## src/rtl/fetch_unit.sv

```systemverilog
// ============================================================================
// Module  : fetch_unit
// Brief   : Instruction fetch front-end feeding decode from direct_cache.
//           Optional perf counters enabled by macro FETCH_PERF_CNT_EN.
// Revision: 1.0 - initial release
// ============================================================================
`default_nettype none

module fetch_unit #(
  parameter logic [31:0] ResetPc   = 32'h0000_0000,
  parameter int          FifoDepth = 4
) (
  input  logic        clk_i,
  input  logic        rst_i,
  output logic [31:0] cache_addr_o,
  output logic        cache_read_en_o,
  input  logic        cache_read_valid_i,
  input  logic [31:0] cache_read_word_i,
  input  logic        redirect_i,
  input  logic [31:0] redirect_pc_i,
  output logic        instr_valid_o,
  output logic [31:0] instr_o,
  output logic [31:0] instr_pc_o,
`ifdef FETCH_PERF_CNT_EN
  output logic [31:0] perf_fetch_cnt_o,
  output logic [31:0] perf_wait_cnt_o,
`endif
  input  logic        instr_ready_i
);

  localparam int          c_ptr_w    = $clog2(FifoDepth);
  localparam int          c_cnt_w    = c_ptr_w + 1;
  localparam logic [31:0] c_reset_pc = ResetPc & ~32'h3;
  localparam logic [c_cnt_w-1:0] c_depth = c_cnt_w'(FifoDepth);

  typedef enum logic [1:0] {
    IDLE    = 2'd0,
    REQ     = 2'd1,
    DISCARD = 2'd2
  } state_t;

  state_t               r_state;
  logic [31:0]          r_fetch_pc;
  logic [31:0]          r_stored_target;
  logic [c_cnt_w-1:0]   r_count;
  logic [c_ptr_w-1:0]   r_wr_ptr;
  logic [c_ptr_w-1:0]   r_rd_ptr;
  logic [31:0]          r_mem_instr [FifoDepth];
  logic [31:0]          r_mem_pc    [FifoDepth];

  logic                 w_complete;
  logic                 w_push;
  logic                 w_pop;
  logic [c_cnt_w-1:0]   w_count_next;
  logic                 w_space;
  logic [31:0]          w_redir_pc;

  assign cache_addr_o    = r_fetch_pc;
  assign cache_read_en_o = (r_state == REQ) || (r_state == DISCARD);
  assign instr_valid_o   = (r_count != '0);
  assign instr_o         = r_mem_instr[r_rd_ptr];
  assign instr_pc_o      = r_mem_pc[r_rd_ptr];

  assign w_redir_pc   = redirect_pc_i & ~32'h3;
  assign w_complete   = cache_read_en_o && cache_read_valid_i;
  assign w_push       = (r_state == REQ) && w_complete && !redirect_i;
  assign w_pop        = instr_valid_o && instr_ready_i && !redirect_i;
  // A redirect empties the FIFO, so the next fetch always has room.
  assign w_count_next = redirect_i ? '0
                      : r_count + c_cnt_w'(w_push) - c_cnt_w'(w_pop);
  assign w_space      = (w_count_next < c_depth);

  always_ff @(posedge clk_i or posedge rst_i) begin
    if (rst_i) begin
      r_state         <= IDLE;
      r_fetch_pc      <= c_reset_pc;
      r_stored_target <= c_reset_pc;
    end else begin
      case (r_state)
        IDLE: begin
          if (redirect_i) r_fetch_pc <= w_redir_pc;
          if (w_space)    r_state    <= REQ;
        end
        REQ: begin
          if (w_complete && !redirect_i) begin
            r_fetch_pc <= r_fetch_pc + 32'd4;
            r_state    <= w_space ? REQ : IDLE;
          end else if (redirect_i && !w_complete) begin
            // Address must stay stable until the cache answers.
            r_stored_target <= w_redir_pc;
            r_state         <= DISCARD;
          end else if (redirect_i && w_complete) begin
            r_fetch_pc <= w_redir_pc;
          end
        end
        DISCARD: begin
          if (w_complete) begin
            r_fetch_pc <= redirect_i ? w_redir_pc : r_stored_target;
            r_state    <= REQ;
          end else if (redirect_i) begin
            r_stored_target <= w_redir_pc;
          end
        end
        default: r_state <= IDLE;
      endcase
    end
  end

  always_ff @(posedge clk_i or posedge rst_i) begin
    if (rst_i) begin
      r_count  <= '0;
      r_wr_ptr <= '0;
      r_rd_ptr <= '0;
      for (int i = 0; i < FifoDepth; i++) begin
        r_mem_instr[i] <= '0;
        r_mem_pc[i]    <= '0;
      end
    end else begin
      r_count <= w_count_next;
      if (redirect_i) begin
        r_wr_ptr <= '0;
        r_rd_ptr <= '0;
      end else begin
        if (w_push) begin
          r_mem_instr[r_wr_ptr] <= cache_read_word_i;
          r_mem_pc[r_wr_ptr]    <= r_fetch_pc;
          r_wr_ptr              <= r_wr_ptr + 1'b1;
        end
        if (w_pop) r_rd_ptr <= r_rd_ptr + 1'b1;
      end
    end
  end

`ifdef FETCH_PERF_CNT_EN
  logic [31:0] r_perf_fetch_cnt;
  logic [31:0] r_perf_wait_cnt;

  assign perf_fetch_cnt_o = r_perf_fetch_cnt;
  assign perf_wait_cnt_o  = r_perf_wait_cnt;

  always_ff @(posedge clk_i or posedge rst_i) begin
    if (rst_i) begin
      r_perf_fetch_cnt <= '0;
      r_perf_wait_cnt  <= '0;
    end else begin
      if (w_push) r_perf_fetch_cnt <= r_perf_fetch_cnt + 32'd1;
      if (cache_read_en_o && !cache_read_valid_i)
        r_perf_wait_cnt <= r_perf_wait_cnt + 32'd1;
    end
  end
`endif

endmodule

`default_nettype wire
```

## config.mk

```make
export PLATFORM = ihp-sg13g2
export DESIGN_NAME = fetch_unit
export DESIGN_NICKNAME = d
export VERILOG_FILES = /design/src/rtl/fetch_unit.sv
export SDC_FILE = /design/constraint.sdc
export NUM_CORES = 1
export LEC_CHECK = 0
export BUFFER_PORTS_ARGS = -buffer_cell sg13g2_buf_2
export CORE_MARGIN = 24
export CORE_UTILIZATION = 63
export CTS_CLUSTER_DIAMETER = 60
export DETAILED_ROUTE_END_ITERATION = 10
export PLACE_DENSITY_LB_ADDON = 0.2
export SLEW_MARGIN = 5
export SYNTH_ARGS = -nofsm -noshare
export SYNTH_HDL_FRONTEND = slang
export SYNTH_SLANG_ARGS = --single-unit
```

## constraint.sdc

```tcl
create_clock -name clk_i -period 17.4 [get_ports clk_i]
set_input_delay 3.48 -clock clk_i [delete_from_list [all_inputs] [get_ports clk_i]]
set_output_delay 3.48 -clock clk_i [all_outputs]
set_load 0.1 [all_outputs]
```

==> results of run 1 <==
[cells in the mapped netlist (7+ instances only)]
cell type	count	share of area
dfrbpq_1	329	0.58
a21oi_1	28	0.0091
a22oi_1	17	0.0066
mux2_1	264	0.17
buf_2	56	0.018
nand2b_1	19	0.0062
o21ai_1	79	0.026
buf_8	7	0.0059
mux4_1	64	0.087
nand4_1	17	0.0066
nand2_1	60	0.016
nor2_1	29	0.0076
buf_4	18	0.0094
nand3_1	25	0.0081
inv_1	19	0.0037
nor3_1	10	0.0033
a221oi_1	8	0.0042
a21o_1	10	0.0046
and2_1	8	0.0026
nor2b_1	7	0.0023
buf_1	30	0.0078
[final cells by class]
| cell class | instances | share of cell area |
|---|---|---|
| timing repair buffer | 323 | 0.08296 |
| sequential | 329 | 0.5061 |
| clock buffer | 59 | 0.07720 |
| inverter | 19 | 0.003248 |
| multi-input combinational | 675 | 0.3297 |
| clock inverter | 3 | 0.0007407 |
[worst max-delay path, stage by stage (launching register included)]
cell	delay [ps]
dfrbpq_1	250
buf_1	320
buf_1	360
buf_1	300
buf_1	290
mux4_1	200
buf_2	210
[registers in the layout (all words and copies together) (netlist names)]
| register | count |
|---|---|
| cache_addr_o | 32 |
| r_rd_ptr | 2 |
| r_mem_pc | 128 |
| r_mem_instr | 128 |
| r_wr_ptr | 2 |
| r_count | 3 |
| r_stored_target | 32 |
| r_state | 2 |
[report_power, final]
part,switching [mW],internal (mW)
clock,0.221,0.450
combinational,0.678,0.328
sequential,0.117,1.41
total,1.02,2.19
[how the worst max path moves through the flow]
stage               slack (ps)                      endpoint               startpoint
floorplan                 8170   cache_addr_o[0]$_DFFE_PP0P_                    rst_i
global placement         11730  r_mem_instr[100]$_DFFE_PP0P_               redirect_i
detailed placement       11700  r_mem_instr[105]$_DFFE_PP0P_               redirect_i
CTS                      11610                    instr_o[3]  r_rd_ptr[1]$_DFFE_PP0P_
global route             11490                    instr_o[3]  r_rd_ptr[1]$_DFFE_PP0P_
finish                   11680                   instr_o[10]  r_rd_ptr[1]$_DFFE_PP0P_
[cells by family after synthesis]
logic type / share of synthesized area
simple gates: 0.06353
compound gates: 0.05017
flops: 0.5783
buf+inv: 0.04505
xor+xnor: 0.003645
mux: 0.2593
[layer usage]
layer   vias up  GRT usage  routed length, um
Metal1     4999          -                  -
Metal2     4716     0.2394              26390
Metal3      175     0.1651              23520
Metal4        2  0.0003920                876
Metal5        -          0                 11
==> results.sh, run 1 <==
export IMPL_min_cycle_time_layout_ps=5723
export IMPL_worst_r2r_setup_slack_ps=14810
export IMPL_ys_ff_latch=329
export IMPL_area_used_by_multi_input_combinational_logic_mm2=0.01050
export IMPL_hold_path_startpoint="r_stored_target[0]$_DFFE_PP0P_"
export IMPL_final_hold_violation_count=0
export IMPL_worstSetupPathType="reg -> out"
export IMPL_worst_path_max_fanout=8
export IMPL_drt_iter0_drc=556
export IMPL_grt_overflow_total=0
export IMPL_total_leakage_power_nw=947.8
export IMPL_post_cts_hold_buffer_count=0
export IMPL_full_die_area_mm2=0.06674
export IMPL_cell_area_after_placement_mm2=0.02936
export IMPL_seq_area_frac_synth=0.5783
export IMPL_power_density_cell_area_mw_per_mm2=100.7
export IMPL_status="completed"
export IMPL_layout_cells_most_common_list="329 x dfrbpq_1, 264 x mux2_1, 164 x buf_2"
export IMPL_layout_setup_ws_ps=11680
export IMPL_post_synth_cell_area_avg_um2=24.58
export IMPL_cts_tree="built"
export IMPL_cts_root_buffer_cell="buf_8"
export IMPL_holdPathEnd="r_stored_target[0]$_DFFE_PP0P_"
export IMPL_final_area_mm2=0.03184
export IMPL_detail_route_wl_per_cell_um=36.08
export IMPL_fanout_violations=0
export IMPL_timing_reg2reg_worst_path_depth=9
export IMPL_rr_endpoint="r_mem_instr[112]$_DFFE_PP0P_"
export IMPL_final_period_utilization=0.3289
export IMPL_final_fill_count=1661
export IMPL_worst_endpoint_arrival_ps=2240
export IMPL_routed_wl_mm=50.80
export IMPL_first_pass_iters=4
export IMPL_synthCells=1134
export IMPL_whs_path_depth=1
export IMPL_setup_tns_final_ps=0
export IMPL_dp_cells=1346
export IMPL_num_rows=54
export IMPL_mappedNetlistNets=1203
export IMPL_insertion_delay_ps=310
export IMPL_critical_path_startpoint_type="register"
export IMPL_detail_route_vias_per_cell=7.026
export IMPL_max_freq_mhz=174.7
export IMPL_post_route_cells_drive_above_1_share=0.1626
export IMPL_fin_nets=1469
export IMPL_finalNonFillerCells=1408
export IMPL_die_width_um=258.3
export IMPL_drtAntennaViolNets=0
export IMPL_register_area_mm2=0.01612
export IMPL_hpwlAfterDp_mm=38.58
export IMPL_post_cts_resized=0
export IMPL_final_setup_skew_ps=4.495
export IMPL_whs_ps=278.9
export IMPL_grt_first_pass_wirelength_mm=78.13
export IMPL_cap_viol_max_count=0
export IMPL_endpoints_failing_setup=0
export IMPL_initial_utilization=0.6495
export IMPL_finished_core_util=0.7421
export IMPL_grtUsageTotal=0.09938
export IMPL_num_io_pins=167
export IMPL_die_h_um=258.3
export IMPL_final_max_slew_violation_count=0
export IMPL_grt_antenna_before_repair=0
export IMPL_worst_r2r_startpoint="r_state[1]$_DFFE_PP0P_"
export IMPL_drc=0
export IMPL_crit_path_end_kind="primary output"
export IMPL_total_number_of_h_tree_levels=3
export IMPL_yosys_most_used_dff="dfrbpq_1"
export IMPL_grt_start_max_net_pins=9
export IMPL_clk_transition_reported_paths_ps=20
export IMPL_num_tap_cells=0
export IMPL_slew_limit_headroom=0.8096
export IMPL_rsz0062_at_grt="no"
export IMPL_cts_root_to_sink_buffers=3
export IMPL_gp_congestion=0.5197
export IMPL_final_common_cell="dfrbpq_1"
export IMPL_cp_required_ps=13920
export IMPL_synthesis_area_mm2=0.02787
export IMPL_area_growth_synth_to_final_pct=14.25
export IMPL_cts_sinks=329
export IMPL_detailedPlace_worstSlack_ps=11700
export IMPL_port_buffer_count=164
export IMPL_cts_buffers=52
export IMPL_vdd_drop_max_mv=1.217
export IMPL_yosysWarningCount=1
export IMPL_min_delay_path_class="reg -> reg"
export IMPL_vias=9892
export IMPL_grt_pass1_vias=10710
export IMPL_post_cts_repair_setup_buffers=0
export IMPL_worst_pin_slew_ps=477.5
export IMPL_n_antenna_cell=0
export IMPL_synthDistinctLibCells=33
export IMPL_core_area_mm2=0.04291
export IMPL_post_layout_total_power_mw=3.208
(Power assumes the default switching activity.)
==> run 2, diff against run 1 <==
--- a/config.mk
+++ b/config.mk
@@ -5,9 +5,10 @@
 export SDC_FILE = /design/constraint.sdc
 export NUM_CORES = 1
 export LEC_CHECK = 0
+export ABC_AREA = 1
 export BUFFER_PORTS_ARGS = -buffer_cell sg13g2_buf_2
 export CORE_MARGIN = 24
-export CORE_UTILIZATION = 63
+export CORE_UTILIZATION = 53
 export CTS_CLUSTER_DIAMETER = 60
 export DETAILED_ROUTE_END_ITERATION = 10
 export PLACE_DENSITY_LB_ADDON = 0.2
==> constraint.sdc (replaced) <==
create_clock -name clk_i -period 5.2 [get_ports clk_i]
set_input_delay 1.04 -clock clk_i [delete_from_list [all_inputs] [get_ports clk_i]]
set_output_delay 1.04 -clock clk_i [all_outputs]
set_load 0.1 [all_outputs]
==> results.sh, run 2 <==
export IMPL_post_cts_hold_buffer_count=0
export IMPL_drc=0
export IMPL_holdPathEnd="r_stored_target[0]$_DFFE_PP0P_"
export IMPL_mappedNetlistNets=1825
export IMPL_synthesis_area_mm2=0.02783
export IMPL_setup_tns_final_ps=0
export IMPL_whs_path_depth=2
export IMPL_min_cycle_time_layout_ps=3086
export IMPL_grt_first_pass_wirelength_mm=89.81
export IMPL_grt_overflow_total=0
export IMPL_crit_path_end_kind="primary output"
export IMPL_clk_transition_reported_paths_ps=30
export IMPL_yosysWarningCount=1
export IMPL_cts_sinks=329
export IMPL_final_common_cell="nand2_1"
export IMPL_total_leakage_power_nw=1359
export IMPL_path_delay_family="buffers and inverters"
export IMPL_seq_area_frac_synth=0.5792
export IMPL_yosys_most_used_dff="dfrbpq_1"
export IMPL_cap_viol_max_count=0
export IMPL_final_fill_count=2585
export IMPL_critical_path_startpoint_type="register"
export IMPL_cts_tree="built"
export IMPL_synthDistinctLibCells=22
export IMPL_die_width_um=277.1
export IMPL_biggestRegsByFlops="r_mem_instr: 128 flops, r_mem_pc: 128 flops"
export IMPL_worst_r2r_startpoint="cache_addr_o[2]$_DFFE_PP0P_"
export IMPL_num_tap_cells=0
export IMPL_crit_slowest_cell="buf_2"
export IMPL_crit_path_cell_trace="inv_1 > buf_1 > buf_1 > buf_1 > buf_1 > buf_1 > nand2_1 > a22oi_1 > buf_2"
export IMPL_post_cts_resized=0
export IMPL_insertion_delay_ps=320
export IMPL_final_setup_skew_ps=9.457
export IMPL_worst_path_max_fanout=8
export IMPL_hold_path_startpoint="r_stored_target[0]$_DFFE_PP0P_"
export IMPL_post_synth_cell_area_avg_um2=15.85
export IMPL_detail_route_wl_per_cell_um=27.21
export IMPL_yosys_top_cells_count="386 x nand2_1, 329 x dfrbpq_1, 272 x o21ai_1"
export IMPL_rr_endpoint="cache_addr_o[30]$_DFFE_PP0P_"
export IMPL_hpwlAfterDp_mm=43.42
export IMPL_final_max_slew_violation_count=0
export IMPL_register_area_mm2=0.01612
export IMPL_first_pass_iters=5
export IMPL_layout_cells_most_common_list="386 x nand2_1, 329 x dfrbpq_1, 272 x o21ai_1"
export IMPL_cp_required_ps=4160
export IMPL_vias=13160
export IMPL_worst_endpoint_arrival_ps=2050
export IMPL_final_period_utilization=0.5935
export IMPL_rsz0062_at_grt="no"
export IMPL_core_area_mm2=0.05106
export IMPL_port_buffer_count=164
export IMPL_grtUsageTotal=0.09564
export IMPL_yosysMostFrequentCell="nand2_1"
export IMPL_grt_pass1_vias=13690
export IMPL_synthCells=1756
export IMPL_initial_utilization=0.5450
export IMPL_routed_wl_mm=56.75
export IMPL_power_density_cell_area_mw_per_mm2=322.6
export IMPL_full_die_area_mm2=0.07681
export IMPL_worst_pin_slew_ps=436.3
export IMPL_slew_limit_headroom=0.8260
export IMPL_layout_setup_ws_ps=2114
export IMPL_area_growth_synth_to_final_pct=16.82
export IMPL_worstSetupPathType="reg -> out"
export IMPL_finished_core_util=0.6367
export IMPL_area_share_of_the_largest_cell_type_after_synthesis=0.5792
export IMPL_detail_route_vias_per_cell=6.309
export IMPL_drt_iter0_drc=666
export IMPL_min_delay_path_class="reg -> reg"
export IMPL_fanout_violations=0
export IMPL_post_cts_repair_setup_buffers=0
export IMPL_fin_nets=2141
export IMPL_ys_ff_latch=329
export IMPL_gp_congestion=0.5376
export IMPL_num_rows=59
export IMPL_critPathBufInv=7
export IMPL_post_route_cells_drive_above_1_share=0.1160
export IMPL_status="completed"
export IMPL_synth_top_cells_by_area="dfrbpq_1 58%, nand2_1 10%, o21ai_1 8.9%, a21oi_1 8.3%, buf_1 3.4%"
export IMPL_drtAntennaViolNets=0
export IMPL_worst_r2r_setup_slack_ps=2210
export IMPL_whs_ps=273.5
export IMPL_grt_start_max_net_pins=9
export IMPL_total_number_of_h_tree_levels=3
export IMPL_final_hold_violation_count=0
export IMPL_cpPeakStageDelay_ps=260
export IMPL_endpoints_failing_setup=0
export IMPL_yosys_area_top_type="dfrbpq_1"
export IMPL_detailedPlace_worstSlack_ps=1938
export IMPL_cell_area_after_placement_mm2=0.03002
export IMPL_vdd_drop_max_mv=14.88
export IMPL_max_freq_mhz=324.0
export IMPL_grt_antenna_before_repair=0
export IMPL_cts_buffers=53
export IMPL_cpMostUsedCell="buf_1"
export IMPL_n_antenna_cell=0
export IMPL_cts_root_to_sink_buffers=3
export IMPL_cts_root_buffer_cell="buf_8"
export IMPL_area_used_by_multi_input_combinational_logic_mm2=0.01016
export IMPL_die_h_um=277.1
export IMPL_final_area_mm2=0.03251
export IMPL_timing_reg2reg_worst_path_depth=15
export IMPL_num_io_pins=167
run 2: metrics by stage:
| stage | total power [mW] | cells |
|---|---|---|
| after global placement | 8.195 | 2017 |
| after CTS | 10.53 | 2086 |
| final | 10.49 | 2086 |
| after floorplan | 7.408 | 1756 |
| after global routing | 10.90 | 2086 |
| after detailed placement | 8.269 | 2017 |
run 2: cell families (layout without fill, tap and decap cells):
kind of cell / after synthesis / in the layout / synth area share
AOI/OAI and AO/OA: 606 / 606 / 0.2027
xor gates and xnor gates: 7 / 7 / 0.003651
buffers and inverters: 240 / 570 / 0.05568
DFF: 329 / 329 / 0.5792
muxes: 7 / 7 / 0.004564
and+or+nand+nor: 567 / 567 / 0.1542
run 2: area by class of cell:
cell class                 count  area share
timing repair buffer         392     0.09666
inverter                     109     0.01842
clock buffer                  58     0.07423
multi-input combinational   1187      0.3126
clock inverter                11    0.002344
sequential                   329      0.4958
run 2: how the worst max path moves through the flow:
stage                                start                      endpoint  slack (ps)  cells after the start
6_report           r_rd_ptr[0]$_DFFE_PP0P_                   instr_o[10]        2110                      9
5_1_grt        cache_addr_o[2]$_DFFE_PP0P_  cache_addr_o[30]$_DFFE_PP0P_        1860                     15
4_1_cts            r_rd_ptr[0]$_DFFE_PP0P_                   instr_o[10]        2090                      9
3_5_place_dp            cache_read_valid_i       r_mem_pc[9]$_DFFE_PP0P_        1940                     11
3_3_place_gp            cache_read_valid_i       r_mem_pc[4]$_DFFE_PP0P_        2020                     11
2_1_floorplan                        rst_i   cache_addr_o[0]$_DFFE_PP0P_        1150                      1
run 2: tightest hold or removal path, delay by kind of cell (launching register included):
family,cells,cell delay [ps]
flip-flops,1,160
buffers and inverters,1,40
AND/OR/NAND/NOR,1,30
run 2: report_power, final:
part,internal [mW],total [mW],switching (mW)
clock network,1.48,2.25,0.765
registers,4.55,4.85,0.302
logic,0.758,3.38,2.63
total,6.79,10.5,3.69
run 2: per-layer routing:
| metal | track usage | wire length (um) | vias up | share of wire |
|---|---|---|---|---|
| Metal1 | - | - | 6791 | - |
| Metal2 | 0.2256 | 28600 | 6116 | 0.50 |
| Metal3 | 0.1624 | 26740 | 251 | 0.47 |
| Metal4 | 0.0005021 | 1373 | 2 | 0.024 |
| Metal5 | 0 | 40 | - | 0.00070 |
==> run 3, diff against run 2 <==
--- a/config.mk
+++ b/config.mk
@@ -5,7 +5,7 @@
 export SDC_FILE = /design/constraint.sdc
 export NUM_CORES = 1
 export LEC_CHECK = 0
-export ABC_AREA = 1
+export ABC_AREA = 0
 export BUFFER_PORTS_ARGS = -buffer_cell sg13g2_buf_2
 export CORE_MARGIN = 24
 export CORE_UTILIZATION = 53
==> constraint.sdc (replaced) <==
create_clock -name clk_i -period 2.5 [get_ports clk_i]
set_input_delay 0.5 -clock clk_i [delete_from_list [all_inputs] [get_ports clk_i]]
set_output_delay 0.5 -clock clk_i [all_outputs]
set_load 0.1 [all_outputs]
==> results.sh, run 3 (synthesized netlist as in run 1, its figures left out) <==
export IMPL_final_max_slew_violation_count=0
export IMPL_insertion_delay_ps=320
export IMPL_dp_cells=1371
export IMPL_post_cts_hold_buffer_count=0
export IMPL_cts_root_to_sink_buffers=3
export IMPL_cap_viol_max_count=0
export IMPL_cts_sinks=329
export IMPL_die_h_um=277.3
export IMPL_timing_critical_path_to="instr_o[27]"
export IMPL_grt_overflow_total=0
export IMPL_drtAntennaViolNets=0
export IMPL_rr_endpoint="r_mem_pc[113]$_DFFE_PP0P_"
export IMPL_register_area_mm2=0.01612
export IMPL_routed_wl_mm=50.95
export IMPL_worst_path_max_fanout=8
export IMPL_worst_pin_slew_ps=449.3
export IMPL_initial_utilization=0.5368
export IMPL_detail_route_vias_per_cell=6.786
export IMPL_num_rows=60
export IMPL_final_setup_skew_ps=9.917
export IMPL_final_period_utilization=0.8609
export IMPL_cpMostUsedCell="buf_2"
export IMPL_drt_metal2_wl_mm=26.48
export IMPL_area_used_by_multi_input_combinational_logic_mm2=0.01050
export IMPL_drt_iter0_drc=400
export IMPL_clk_transition_reported_paths_ps=30
export IMPL_grt_pass1_vias=10760
export IMPL_post_cts_repair_setup_buffers=0
export IMPL_worst_path_stages=4
export IMPL_num_tap_cells=0
export IMPL_wl_metal4_um=478
export IMPL_area_growth_synth_to_final_pct=16.27
export IMPL_grt_antenna_before_repair=0
export IMPL_vdd_drop_max_mv=7.653
export IMPL_drc=0
export IMPL_final_common_cell="dfrbpq_1"
export IMPL_endpoints_failing_setup=0
export IMPL_power_density_cell_area_mw_per_mm2=696.7
export IMPL_full_die_area_mm2=0.07691
export IMPL_gp_congestion=0.5262
export IMPL_layout_cells_most_common_list="329 x dfrbpq_1, 264 x mux2_1, 179 x buf_2"
export IMPL_final_hold_violation_count=0
export IMPL_layout_setup_ws_ps=347.8
export IMPL_cp_required_ps=2000
export IMPL_fanout_violations=0
export IMPL_total_leakage_power_nw=1482
export IMPL_critPathBufInv=3
export IMPL_rsz0062_at_grt="no"
export IMPL_path_delay_family="buffers and inverters"
export IMPL_max_freq_mhz=464.6
export IMPL_critPathLaunch="r_rd_ptr[0]$_DFFE_PP0P_"
export IMPL_status="completed"
export IMPL_whs_ps=275.6
export IMPL_fin_nets=1494
export IMPL_min_delay_path_class="reg -> reg"
export IMPL_cell_area_after_placement_mm2=0.02994
export IMPL_grt_start_max_net_pins=9
export IMPL_cpPeakStageDelay_ps=320
export IMPL_vias=9731
export IMPL_crit_slowest_cell="dfrbpq_1"
export IMPL_die_width_um=277.3
export IMPL_crit_path_end_kind="primary output"
export IMPL_biggestRegsByFlops="r_mem_instr: 128 flops, r_mem_pc: 128 flops"
export IMPL_num_io_pins=167
export IMPL_post_cts_resized=0
export IMPL_critical_path_startpoint_type="register"
export IMPL_worst_endpoint_arrival_ps=1650
export IMPL_port_buffer_count=164
export IMPL_hpwlAfterDp_mm=39.03
export IMPL_first_pass_iters=4
export IMPL_crit_path_cell_trace="buf_2 > buf_1 > mux4_1 > buf_2"
export IMPL_min_cycle_time_layout_ps=2152
export IMPL_setup_tns_final_ps=0
export IMPL_worstSetupPathType="reg -> out"
export IMPL_detailedPlace_worstSlack_ps=338.8
export IMPL_final_area_mm2=0.03241
export IMPL_grt_first_pass_wirelength_mm=78.23
export IMPL_slew_limit_headroom=0.8208
export IMPL_worst_r2r_setup_slack_ps=430
export IMPL_wl_metal3_mm=23.99
export IMPL_detail_route_wl_per_cell_um=35.53
export IMPL_timing_reg2reg_worst_path_depth=7
export IMPL_finalNonFillerCells=1434
export IMPL_worst_r2r_startpoint="r_state[0]$_DFFE_PP0P_"
export IMPL_cts_buffers=52
export IMPL_post_route_cells_drive_above_1_share=0.1827
export IMPL_grtUsageTotal=0.08593
export IMPL_total_number_of_h_tree_levels=3
export IMPL_cts_root_buffer_cell="buf_8"
export IMPL_cts_tree="built"
export IMPL_final_fill_count=2388
export IMPL_core_area_mm2=0.05193
export IMPL_n_antenna_cell=0
## run 3: cell type report
cell class | count | area share
Sequential cell | 329 | 0.4973
Multi-Input combinational cell | 675 | 0.3240
Timing Repair Buffer | 348 | 0.09915
Clock buffer | 59 | 0.07519
Inverter | 19 | 0.003359
Clock inverter | 4 | 0.0009518
## run 3: power breakdown
group	switching (mW)	total, mW	internal (mW)
logic	4.74	7.30	2.56
clock network	1.54	4.65	3.10
registers	0.798	10.6	9.83
## run 3: how the worst min path moves through the flow
stage,cells past startpoint,to,startpoint
finish,1,r_stored_target[1]$_DFFE_PP0P_,r_stored_target[1]$_DFFE_PP0P_
global route,1,r_stored_target[0]$_DFFE_PP0P_,r_stored_target[0]$_DFFE_PP0P_
CTS,1,r_stored_target[0]$_DFFE_PP0P_,r_stored_target[0]$_DFFE_PP0P_
detailed placement,1,r_stored_target[0]$_DFFE_PP0P_,r_stored_target[0]$_DFFE_PP0P_
global placement,1,r_stored_target[1]$_DFFE_PP0P_,r_stored_target[1]$_DFFE_PP0P_
floorplan,1,r_stored_target[0]$_DFFE_PP0P_,r_stored_target[0]$_DFFE_PP0P_
## run 3: per-stage QoR
| stage | utilization | power, mW |
|---|---|---|
| 2_1_floorplan | - | 16.20 |
| 3_3_place_gp | 0.5766 | 17.96 |
| 3_5_place_dp | 0.5766 | 18.05 |
| 4_1_cts | 0.6241 | 22.72 |
| 5_1_grt | 0.6241 | 23.39 |
| 6_report | 0.6241 | 22.58 |
## run 3: worst reg2reg max path, delay by kind of cell, from the launching register on
| kind | cells | stage delay (ps) |
|---|---|---|
| AND/OR/NAND/NOR | 3 | 720 |
| buffers and inverters | 3 | 760 |
| flip-flops | 1 | 230 |
| multiplexers | 1 | 230 |
## run 3: metal layers
layer / share of wire / global-route usage
Metal2: 0.52 / 0.2034
Metal3: 0.47 / 0.1458
Metal4: 0.0094 / 0
Metal5: 0.000020 / 0
